## config.mk

```make
export PLATFORM = ihp-sg13g2
export DESIGN_NAME = uart_rx
export DESIGN_NICKNAME = d
export VERILOG_FILES = /design/src/rtl/uart_rx.sv
export SDC_FILE = /design/constraint.sdc
export NUM_CORES = 1
export LEC_CHECK = 0
export BUFFER_PORTS_ARGS = -buffer_cell sg13g2_buf_2
export CAP_MARGIN = 20
export CORE_ASPECT_RATIO = 0.6
export CORE_MARGIN = 20
export CORE_UTILIZATION = 30
export DETAILED_ROUTE_END_ITERATION = 10
export SLEW_MARGIN = 0
export SYNTH_ARGS = -nofsm -noshare
export SYNTH_HDL_FRONTEND = slang
export SYNTH_SLANG_ARGS = --single-unit
```

## constraint.sdc

```tcl
create_clock -name clk -period 2.05 [get_ports clk]
set_input_delay 0.1025 -clock clk [delete_from_list [all_inputs] [get_ports clk]]
set_output_delay 0.1025 -clock clk [all_outputs]
set_load 0.05 [all_outputs]
```

## src/rtl/uart_rx.sv

```systemverilog
// uart_rx: 8N1 serial receiver. 16x oversampling, mid-bit start validation,
// 3-sample majority per bit, stop-bit check, valid/ready byte output with
// framing-error and overrun pulses.
module uart_rx #(
   parameter int CLK_HZ = 50_000_000,
   parameter int BAUD   = 115200,
   parameter int OS     = 16
) (
   input  logic       clk,
   input  logic       rst,
   input  logic       rx,
   input  logic       rx_ready,
   output logic [7:0] rx_data,
   output logic       rx_valid,
   output logic       busy,
   output logic       frame_err,
   output logic       overrun
);

   localparam int DIV = CLK_HZ / (BAUD * OS);
   localparam int DW  = (DIV > 2) ? $clog2(DIV) : 1;

   generate
      if (OS != 16) begin : g_os_chk
         $error("uart_rx: OS must be 16");
      end
      if (DIV < 2) begin : g_div_chk
         $error("uart_rx: CLK_HZ/(BAUD*OS) must be at least 2");
      end
   endgenerate

   typedef enum logic [1:0] {IDLE, START, DATA, STOP} state_t;

   state_t          state, state_nxt;
   logic [1:0]      sync;
   logic            rx_s;
   logic [DW-1:0]   div_cnt;
   logic            tick;
   logic [3:0]      os_cnt;
   logic [2:0]      bit_cnt;
   logic [2:0]      samp;
   logic            s9, maj;
   logic [7:0]      shreg;
   logic            armed;
   logic            bit_done, stop_eval, good_done, bad_done, load, drop;

   assign rx_s = sync[1];
   assign tick = (div_cnt == DW'(DIV - 1));

   // The third sample is still being taken when STOP is judged at os_cnt=9,
   // so use the live line value there instead of the stored one.
   assign s9  = (os_cnt == 4'd9) ? rx_s : samp[2];
   assign maj = (samp[0] & samp[1]) | (samp[0] & s9) | (samp[1] & s9);

   // Two-flop synchroniser for the asynchronous line; idles high.
   always_ff @(posedge clk) begin
      if (rst) sync <= 2'b11;
      else     sync <= {sync[0], rx};
   end

   // Free-running oversample tick divider.
   always_ff @(posedge clk) begin
      if (rst)       div_cnt <= '0;
      else if (tick) div_cnt <= '0;
      else           div_cnt <= div_cnt + DW'(1);
   end

   // State register; busy is registered alongside the state.
   always_ff @(posedge clk) begin
      if (rst) begin
         state <= IDLE;
         busy  <= 1'b0;
      end else begin
         state <= state_nxt;
         busy  <= (state_nxt != IDLE);
      end
   end

   // Next-state logic; all transitions happen on oversample ticks.
   always_comb begin
      state_nxt = state;
      if (tick) begin
         case (state)
            IDLE:    if (armed && !rx_s) state_nxt = START;
            START:   if (os_cnt == 4'd7 && rx_s) state_nxt = IDLE;
                     else if (os_cnt == 4'd15)   state_nxt = DATA;
            DATA:    if (os_cnt == 4'd15 && bit_cnt == 3'd7) state_nxt = STOP;
            STOP:    if (os_cnt == 4'd9) state_nxt = IDLE;
            default: state_nxt = IDLE;
         endcase
      end
   end

   // Control strobes derived from state, counters and the handshake.
   always_comb begin
      bit_done  = tick && (state == DATA) && (os_cnt == 4'd15);
      stop_eval = tick && (state == STOP) && (os_cnt == 4'd9);
      good_done = stop_eval && maj;
      bad_done  = stop_eval && !maj;
      load      = good_done && (!rx_valid || rx_ready);
      drop      = good_done && rx_valid && !rx_ready;
   end

   // Frame datapath: oversample/bit counters, majority samples, shifter, arm.
   always_ff @(posedge clk) begin
      if (rst) begin
         os_cnt  <= 4'd0;
         bit_cnt <= 3'd0;
         samp    <= 3'b000;
         shreg   <= 8'h00;
         armed   <= 1'b1;
      end else begin
         if (state_nxt != state)          os_cnt <= 4'd0;
         else if (tick && state != IDLE)  os_cnt <= os_cnt + 4'd1;

         if (tick) begin
            case (os_cnt)
               4'd7:    samp[0] <= rx_s;
               4'd8:    samp[1] <= rx_s;
               4'd9:    samp[2] <= rx_s;
               default: ;
            endcase
         end

         if (state == START && state_nxt == DATA) bit_cnt <= 3'd0;
         else if (bit_done)                       bit_cnt <= bit_cnt + 3'd1;

         if (bit_done) shreg <= {maj, shreg[7:1]};

         // A bad stop bit disarms start detection until the line goes high,
         // so a break is not seen as a stream of frames.
         if (tick && state == IDLE && rx_s) armed <= 1'b1;
         else if (bad_done)                 armed <= 1'b0;
      end
   end

   // Output holding register and one-cycle error pulses.
   always_ff @(posedge clk) begin
      if (rst) begin
         rx_data   <= 8'h00;
         rx_valid  <= 1'b0;
         frame_err <= 1'b0;
         overrun   <= 1'b0;
      end else begin
         frame_err <= bad_done;
         overrun   <= drop;
         if (load) begin
            rx_data  <= shreg;
            rx_valid <= 1'b1;
         end else if (rx_valid && rx_ready) begin
            rx_valid <= 1'b0;
         end
      end
   end

endmodule

```

==> flow_summary_export.csv, run 1 <==
group,metric,value,unit
run_status,status,"finished, final reports clean",
die,die_w,179.4,um
power_and_ir_drop,cellPowerDensity,393.2,nW/um2
logic_synthesis,synth_cell_types,30,
timing,period_needed,1486,ps
timing,drv_fanout,0,
logic_synthesis,ys_dominant_reg_cell,"dfrbpq_1",
timing,period_share,72.48,%
timing,grt_setup_unrepaired,"no",
timing,fmax,673.0,MHz
placement,pre_cts_ws,558.7,ps
hold_path,holdPathStages,2,
run,max-cap-violations,0,
clock_tree,clkSinkCount,40,
worst_setup_path,crit_arrival,1530,ps
die,dieHeight,123.7,um
placement,gp_congestion,0.4616,
worst_setup_path,path_cells,"nand3_1 > nor4_1 > buf_1 > nand2_1 > a21oi_1",
route,wl_per_cell,21.97,um
cells_and_area,fillers,715,
clock_tree,cts_setup_buffers,0,
worst_setup_path,crit_path_top_delay_cell,"nor4_1",
die,initial_core_util,31.67,%
logic_synthesis,yosysTopAreaCellShare,55.99,%
cells_and_area,area_growth,17.37,%
logic_synthesis,ys_seq_elements,40,
timing,finClkSkew,3.338,ps
route,drt_iter0_drc,65,
global_routing,grt_pass1_wl,9.280,mm
placement,place_inst,249,
timing,finalSetupViolations,0,
logic_synthesis,syn_inst,195,
clock_tree,clkLatencyLatePin,170,ps
timing,fin_setup_tns,0,ps
cells_and_area,finalNonFillerCells,258,
power_and_ir_drop,vdd_drop_max,1.666,mV
cells_and_area,num-nets-final,264,
worst_setup_path,worst-path-buf-inv,1,
worst_setup_path,cp.depth,5,
logic_synthesis,yosysTopAreaCell,"dfrbpq_1",
clock_tree,cts_hold_buf,0,
logic_synthesis,ys_seq_area_share,55.99,%
worst_setup_path,crit_path_max_incr_delay,390,ps
placement,dpl.hpwl,4.245,mm
route,vias_per_cell,5.601,
worst_setup_path,endpoint_kind,"register",
cells_and_area,finalInstanceArea,4108,um2
timing,drv_slew,0,
worst_setup_path,crit_required,2090,ps
timing,tightest_slew,390.9,ps
clock_tree,htree_levels,3,
clock_tree,clk_pin_slew,30,ps
worst_setup_path,critPathMaxFanout,8,
clock_tree,cts_buffers,9,
global_routing,grt_use_total,3.751,%
hold_path,min_path_type,"input pin to register",
route,ant_nets,0,
global_routing,grt_max_degree,9,
logic_synthesis,syn_area,3500,um2
worst_setup_path,worstSetupPathType,"register to register",
worst_setup_path,cp_top_family,"simple AND/OR/NAND/NOR gates",
cells_and_area,final_core_util,37.18,%
route,dr.pass1.iters,4,
clock_tree,clock_path_buffers,2,
timing,maxSlewHeadroom,84.41,%
die,taps,0,
die,rows,21,
logic_synthesis,syn_avg_cell_area,17.95,um2
route,drt-total-wl,5.667,mm
timing,holdWs,99.15,ps
cells_and_area,layout-drive-gt1-share,10.85,%
worst_setup_path,worstRegToRegCells,5,
route,drc,0,
clock_tree,root_buffer,"buf_8",
die,die-area,22190,um2
global_routing,first_global_vias,1542,
logic_synthesis,ys_warn_count,1,
worst_setup_path,cp-start-kind,"register",
clock_tree,cts_tree,"done",
global_routing,gr-total-overflow,0,
timing,final-hold-violation-count,0,
logic_synthesis,synthTopCellsByArea,"dfrbpq_1 (56%), mux2_1 (5.7%), nand2_1 (4.6%)",
global_routing,antenna_found_initial,0,
placement,portBuffers,15,
die,core_area,11050,um2
timing,fin_ws,564.1,ps
clock_tree,cts.repair.resized,0,
power_and_ir_drop,p_leak,446.2,nW
cells_and_area,antenna_cells,0,
power_and_ir_drop,power,1.615,mW
route,via_count,1445,
die,io_pins,16,
placement,placed_cell_area,3896,um2
[path summary, 6_finish.rpt]
kind | startpoint | endpoint | slack [ps]
worst min-delay path | rx | sync[0] | 100
worst max-delay path | os_cnt[1] | shreg[6] | 560
worst min register to register | sync[0] | sync[1] | 290
worst max register to register | os_cnt[1] | shreg[6] | 560
[synth_stat cells (all sizes together) (2+ instances only)]
cell / n
nor2: 12
dfrbpq: 40
nand4: 2
nand3: 8
or2: 5
o21ai: 9
nand2: 22
xnor2: 6
inv: 6
xor2: 3
nor3: 18
nand3b: 2
mux2: 11
and2: 12
a21oi: 18
nand2b: 4
buf: 8
nor4: 3
[cell type report]
type	instances	area (um2)	area share [%]
Multi-Input combinational cell	140	1419	34.54
Clock buffer	9	212.3	5.168
Tie cell	40	290.3	7.067
Timing Repair Buffer	23	194.1	4.726
Sequential cell	40	1960	47.70
Inverter	6	32.66	0.7951
[metal layers]
layer,up-vias,global-route usage [%],wire length (um)
Metal5,-,0,0
Metal4,0,0,51
Metal3,11,6.959,2766
Metal2,645,8.128,2849
Metal1,789,-,-
[report_power, final]
group          switching (mW)  internal (mW)
combinational          0.0198        0.00927
sequential            0.00605           1.06
clock                   0.200          0.322
[worst reg2reg max path: cells and delay by family, from the launching register on]
family | cells | stage delay [ps]
DFF | 1 | 270
and+or+nand+nor | 3 | 750
buffers and inverters | 1 | 250
AOI/OAI and AO/OA | 1 | 80
[placed cells by master (no fill, tap or decap), drive strengths merged]
| master | instances |
|---|---|
| and2 | 12 |
| or4 | 1 |
| tiehi | 40 |
| nand3b | 2 |
| nand4 | 2 |
| a22oi | 1 |
| xnor2 | 6 |
| mux2 | 11 |
| dfrbpq | 40 |
| or2 | 5 |
| nand3 | 8 |
| buf | 32 |
| a221oi | 1 |
| nand2 | 22 |
| nor2 | 12 |
| nand2b | 4 |
| inv | 6 |
| nor3 | 18 |
| o21ai | 9 |
| or3 | 1 |
| nor4 | 3 |
| a21o | 1 |
| xor2 | 3 |
| a21oi | 18 |
[cells by family (layout without fill, tap and decap cells)]
| logic type | after synthesis | in the layout | share of synthesized area, % |
|---|---|---|---|
| simple gates | 90 | 90 | 22.86 |
| flops | 40 | 40 | 55.99 |
| compound gates | 30 | 30 | 8.242 |
| buf+inv | 14 | 38 | 3.266 |
| mux | 11 | 11 | 5.702 |
| xor+xnor | 9 | 9 | 3.733 |
| other cells | 1 | 40 | 0.2074 |
[state kept, by name, summed over array words and instances, names as in the netlist, 2 cells and up]
| signal | cells |
|---|---|
| bit_cnt | 3 |
| div_cnt | 5 |
| os_cnt | 4 |
| rx_data | 8 |
| samp | 3 |
| shreg | 8 |
| state | 2 |
| sync | 2 |
(Power assumes the default switching activity.)
==> run 2: changes to the inputs <==
==> constraint.sdc (replaced) <==
create_clock -name clk -period 1.5 [get_ports clk]
set_input_delay 0.075 -clock clk [delete_from_list [all_inputs] [get_ports clk]]
set_output_delay 0.075 -clock clk [all_outputs]
set_load 0.05 [all_outputs]
==> flow_summary_export.csv, run 2 (synthesized netlist as in run 1, its figures left out) <==
group,metric,value,unit
worst_setup_path,cp_top_family,"simple AND/OR/NAND/NOR gates",
placement,placed_cell_area,3919,um2
timing,drv_fanout,0,
cells_and_area,num-nets-final,267,
cells_and_area,area_growth,18.04,%
timing,maxSlewHeadroom,86.63,%
route,via_count,1422,
route,route.metal3.wl,2.723,mm
run_status,status,"finished, final reports clean",
clock_tree,clk_pin_slew,30,ps
power_and_ir_drop,p_int,1.898,mW
route,dr.pass1.iters,4,
global_routing,antenna_found_initial,0,
placement,gp_congestion,0.4615,
clock_tree,cts_setup_buffers,0,
die,taps,0,
worst_setup_path,endpoint_kind,"register",
power_and_ir_drop,vdd_drop_max,3.479,mV
route,vias_per_cell,5.448,
clock_tree,cts.repair.resized,0,
route,wl_metal4,28,um
die,die_w,179.4,um
worst_setup_path,crit_arrival,1350,ps
global_routing,first_global_vias,1496,
clock_tree,htree_levels,3,
clock_tree,cts_buffers,9,
die,die-area,22190,um2
die,io_pins,16,
cells_and_area,final_core_util,37.39,%
power_and_ir_drop,power.switching,304.9,uW
route,drt_iter0_drc,43,
timing,period_share,87.11,%
clock_tree,clkSinkCount,40,
run,max-cap-violations,0,
route,drc,0,
worst_setup_path,worst-path-buf-inv,2,
cells_and_area,fillers,706,
clock_tree,cts_tree,"done",
placement,dpl.hpwl,4.116,mm
timing,final-hold-violation-count,0,
timing,finalSetupViolations,0,
cells_and_area,reg_top3,"rx_data: 8 flops, shreg: 8 flops, div_cnt: 5 flops",
power_and_ir_drop,p_leak,446.6,nW
cells_and_area,antenna_cells,0,
power_and_ir_drop,p_sw_share,13.84,%
cells_and_area,final-seq-area,1960,um2
global_routing,grt_pass1_wl,8.467,mm
cells_and_area,layout-drive-gt1-share,11.11,%
power_and_ir_drop,seqPwrFrac,66.0,%
timing,period_needed,1307,ps
timing,finClkSkew,2.285,ps
timing,grt_setup_unrepaired,"no",
clock_tree,clkLatencyLatePin,170,ps
cells_and_area,final_cell_mix,"dfrbpq_1 (40), tiehi (40), nand2_1 (22)",
worst_setup_path,critPathMaxFanout,7,
cells_and_area,multiInputGateArea,1419,um2
clock_tree,clock_path_buffers,2,
placement,portBuffers,15,
timing,fin_setup_tns,0,ps
hold_path,min_path_type,"input pin to register",
global_routing,grt_use_total,3.445,%
clock_tree,cts_hold_buf,0,
global_routing,gr-total-overflow,0,
die,dieHeight,123.7,um
route,drt-total-wl,5.289,mm
cells_and_area,finalInstanceArea,4131,um2
worst_setup_path,path_cells,"nand3b_1 > nor4_1 > buf_1 > buf_1 > nand2_1 > a21oi_1",
route,ant_nets,0,
clock_tree,root_buffer,"buf_8",
die,initial_core_util,31.67,%
worst_setup_path,crit_path_top_delay_cell,"dfrbpq_1",
die,rows,21,
die,core_area,11050,um2
worst_setup_path,crit_path_max_incr_delay,240,ps
worst_setup_path,cp-start-kind,"register",
timing,drv_slew,0,
power_and_ir_drop,p_clk_share,32.2,%
power_and_ir_drop,cellPowerDensity,533.2,nW/um2
route,wl_metal2,2.536,mm
worst_setup_path,critPathMostFrequentCell,"buf_1",
worst_setup_path,crit_required,1540,ps
power_and_ir_drop,combPwrFrac,1.8,%
timing,fmax,765.3,MHz
worst_setup_path,worstSetupPathType,"register to register",
timing,tightest_slew,335.1,ps
global_routing,grt_max_degree,9,
route,wl_per_cell,20.26,um
## run 2: changes by cell type in the layout (fill, tap and decap cells not counted), sizes merged
cell  before  now
buf       32   35
## run 2: final cells by class
type	instances	share of cell area, %
Tie cell	40	7.027
Timing Repair Buffer	26	5.270
Multi-Input combinational cell	140	34.34
Clock buffer	9	5.138
Sequential cell	40	47.43
Inverter	6	0.7905
## run 2: final timing paths
path / startpoint / endpoint / slack [ps] / depth (start not counted)
worst max-delay path: div_cnt[1] / shreg[1] / 190 / 6
worst min-delay path: rst / samp[2] / 70 / 2
worst max register to register: div_cnt[1] / shreg[1] / 190 / 6
worst min register to register: armed / armed / 290 / 2
## run 2: metal layers
metal   track usage [%]  part of all wire [%]
Metal5                0                     0
Metal4                0                  0.53
Metal3            6.800                    51
Metal2            6.947                    48
## run 2: power by group through the flow
stage               logic, mW  registers, mW  clock network, mW
floorplan              0.0295           1.46                  0
detailed placement     0.0378           1.47                  0
finish                 0.0387           1.45              0.710
global route           0.0448           1.45              0.765
global placement       0.0380           1.47                  0
CTS                    0.0379           1.45              0.729
## run 2: metrics by stage
stage	setup slack, ps	cells	power (mW)	hold WS (ps)
after global placement	245.5	252	1.503	242.5
after CTS	200.9	261	2.221	59.63
final	193.4	261	2.203	67.50
after floorplan	342.4	234	1.493	180.2
after global routing	92.45	261	2.263	60.13
after detailed placement	210.4	252	1.504	244.9
==> run 3: changes to the inputs <==
--- a/config.mk
+++ b/config.mk
@@ -7,10 +7,13 @@
 export LEC_CHECK = 0
 export BUFFER_PORTS_ARGS = -buffer_cell sg13g2_buf_2
 export CAP_MARGIN = 20
+export CELL_PAD_IN_SITES_DETAIL_PLACEMENT = 2
+export CELL_PAD_IN_SITES_GLOBAL_PLACEMENT = 2
 export CORE_ASPECT_RATIO = 0.6
 export CORE_MARGIN = 20
 export CORE_UTILIZATION = 30
 export DETAILED_ROUTE_END_ITERATION = 10
+export PLACE_DENSITY_LB_ADDON = 0.1
 export SLEW_MARGIN = 0
 export SYNTH_ARGS = -nofsm -noshare
 export SYNTH_HDL_FRONTEND = slang
==> flow_summary_export.csv, run 3 (synthesized netlist as in run 1, its figures left out) <==
group,metric,value,unit
clock_tree,cts_buffers,9,
cells_and_area,area_growth,18.51,%
timing,tightest_slew,306.5,ps
timing,drv_fanout,0,
power_and_ir_drop,combPwrFrac,1.8,%
cells_and_area,layout-drive-gt1-share,11.41,%
global_routing,grt_use_total,4.289,%
timing,fin_ws,150.3,ps
global_routing,antenna_found_initial,0,
power_and_ir_drop,vdd_drop_max,4.755,mV
global_routing,grt_max_degree,9,
cells_and_area,fillers,763,
route,via_count,1431,
cells_and_area,num-nets-final,269,
worst_setup_path,crit_arrival,1400,ps
clock_tree,cts.repair.resized,0,
clock_tree,clkSinkCount,40,
timing,drv_slew,0,
die,io_pins,16,
timing,fmax,740.9,MHz
timing,grt_setup_unrepaired,"no",
power_and_ir_drop,power.switching,307.9,uW
timing,final-hold-violation-count,0,
clock_tree,cts_tree,"done",
placement,dpl.hpwl,4.918,mm
worst_setup_path,crit_path_top_delay_cell,"dfrbpq_1",
worst_setup_path,worstSetupPathType,"register to register",
worst_setup_path,worstRegToRegCells,6,
die,initial_core_util,31.67,%
global_routing,gr-total-overflow,0,
worst_setup_path,crit_required,1550,ps
power_and_ir_drop,seqPwrFrac,65.9,%
hold_path,holdPathStages,2,
route,dr.pass1.iters,4,
placement,gp_congestion,0.4676,
cells_and_area,finalNonFillerCells,263,
route,vias_per_cell,5.441,
timing,period_share,89.98,%
power_and_ir_drop,p_leak,436.6,nW
power_and_ir_drop,cellPowerDensity,531.9,nW/um2
worst_setup_path,crit_path_max_incr_delay,240,ps
die,taps,0,
timing,maxSlewHeadroom,87.78,%
power_and_ir_drop,p_int,1.898,mW
die,die_w,179.4,um
timing,period_needed,1350,ps
worst_setup_path,cp-start-kind,"register",
clock_tree,cts_hold_buf,0,
cells_and_area,final-seq-area,1960,um2
cells_and_area,reg_top3,"rx_data: 8 flops, shreg: 8 flops, div_cnt: 5 flops",
global_routing,busiest_layer,"Metal2",
clock_tree,htree_levels,3,
worst_setup_path,endpoint_kind,"register",
worst_setup_path,path_cells,"nand3b_1 > nor3_2 > nand4_1 > buf_2 > mux2_1 > and2_1",
die,core_area,11050,um2
run_status,status,"finished, final reports clean",
route,drc,0,
placement,place_inst,254,
placement,portBuffers,15,
power_and_ir_drop,power,2.206,mW
run,max-cap-violations,0,
hold_path,min_path_type,"input pin to register",
clock_tree,clkLatencyLatePin,170,ps
cells_and_area,final_cell_mix,"dfrbpq_1 (40), tiehi (40), nand2_1 (22)",
die,die-area,22190,um2
global_routing,gr-usage-metal2,8.929,%
global_routing,grt_pass1_wl,10.68,mm
global_routing,first_global_vias,1657,
placement,pre_cts_ws,142.6,ps
route,drt_iter0_drc,54,
power_and_ir_drop,p_sw_share,13.96,%
power_and_ir_drop,p_clk_share,32.2,%
timing,fin_setup_tns,0,ps
worst_setup_path,critPathMaxFanout,8,
global_routing,use_metal3,8.246,%
route,drt-total-wl,6.427,mm
die,dieHeight,123.7,um
clock_tree,clk_pin_slew,30,ps
route,ant_nets,0,
clock_tree,clock_path_buffers,2,
timing,finClkSkew,2.340,ps
cells_and_area,multiInputGateArea,1419,um2
clock_tree,root_buffer,"buf_8",
global_routing,globalRoutemetal4Util,0,%
route,wl_per_cell,24.44,um
die,rows,21,
timing,finalSetupViolations,0,
clock_tree,cts_setup_buffers,0,
cells_and_area,antenna_cells,0,
run 3: changes by cell type in the layout (fill, tap and decap cells not counted):
cell   change
buf_1      +1
buf_2      +1
run 3: metal layers:
metal,share of wire [%],vias up,wire (um)
Metal4,0.14,0,9
Metal3,53,4,3384
Metal5,0,-,0
Metal1,-,797,-
Metal2,47,630,3033
run 3: worst paths after layout:
path	startpoint	slack (ps)	end
min reg2reg	sync[0]	280	sync[1]
max reg2reg	div_cnt[0]	150	rx_data[5]
max	div_cnt[0]	150	rx_data[5]
min	rst	60	samp[2]
run 3: cell type report:
type | count | area share [%]
Sequential cell | 40 | 47.24
Multi-Input combinational cell | 140 | 34.21
Tie cell | 40 | 6.999
Timing Repair Buffer | 28 | 5.643
Clock buffer | 9 | 5.118
Inverter | 6 | 0.7874
run 3: stage by stage:
stage / instance area, um2 / hold slack (ps) / utilization, %
6_report: 4148 / 61.01 / 37.54
5_1_grt: 4148 / 56.07 / 37.54
4_1_cts: 4148 / 52.79 / 37.54
3_5_place_dp: 3935 / 239.7 / 35.62
3_3_place_gp: 3935 / 235.8 / 35.62
2_1_floorplan: 3783 / 180.2 / -
run 3: power groups by stage:
stage | sequential [mW] | combinational [mW] | clock (mW)
floorplan | 1.46 | 0.0295 | 0
global placement | 1.47 | 0.0392 | 0
detailed placement | 1.47 | 0.0394 | 0
CTS | 1.45 | 0.0396 | 0.736
global route | 1.46 | 0.0477 | 0.774
finish | 1.45 | 0.0403 | 0.711
run 3: critical path, delay by kind of cell, from the launching register on:
kind          cells  cell delay, ps
buf+inv           1             180
mux               1             170
flops             1             240
simple gates      4             640
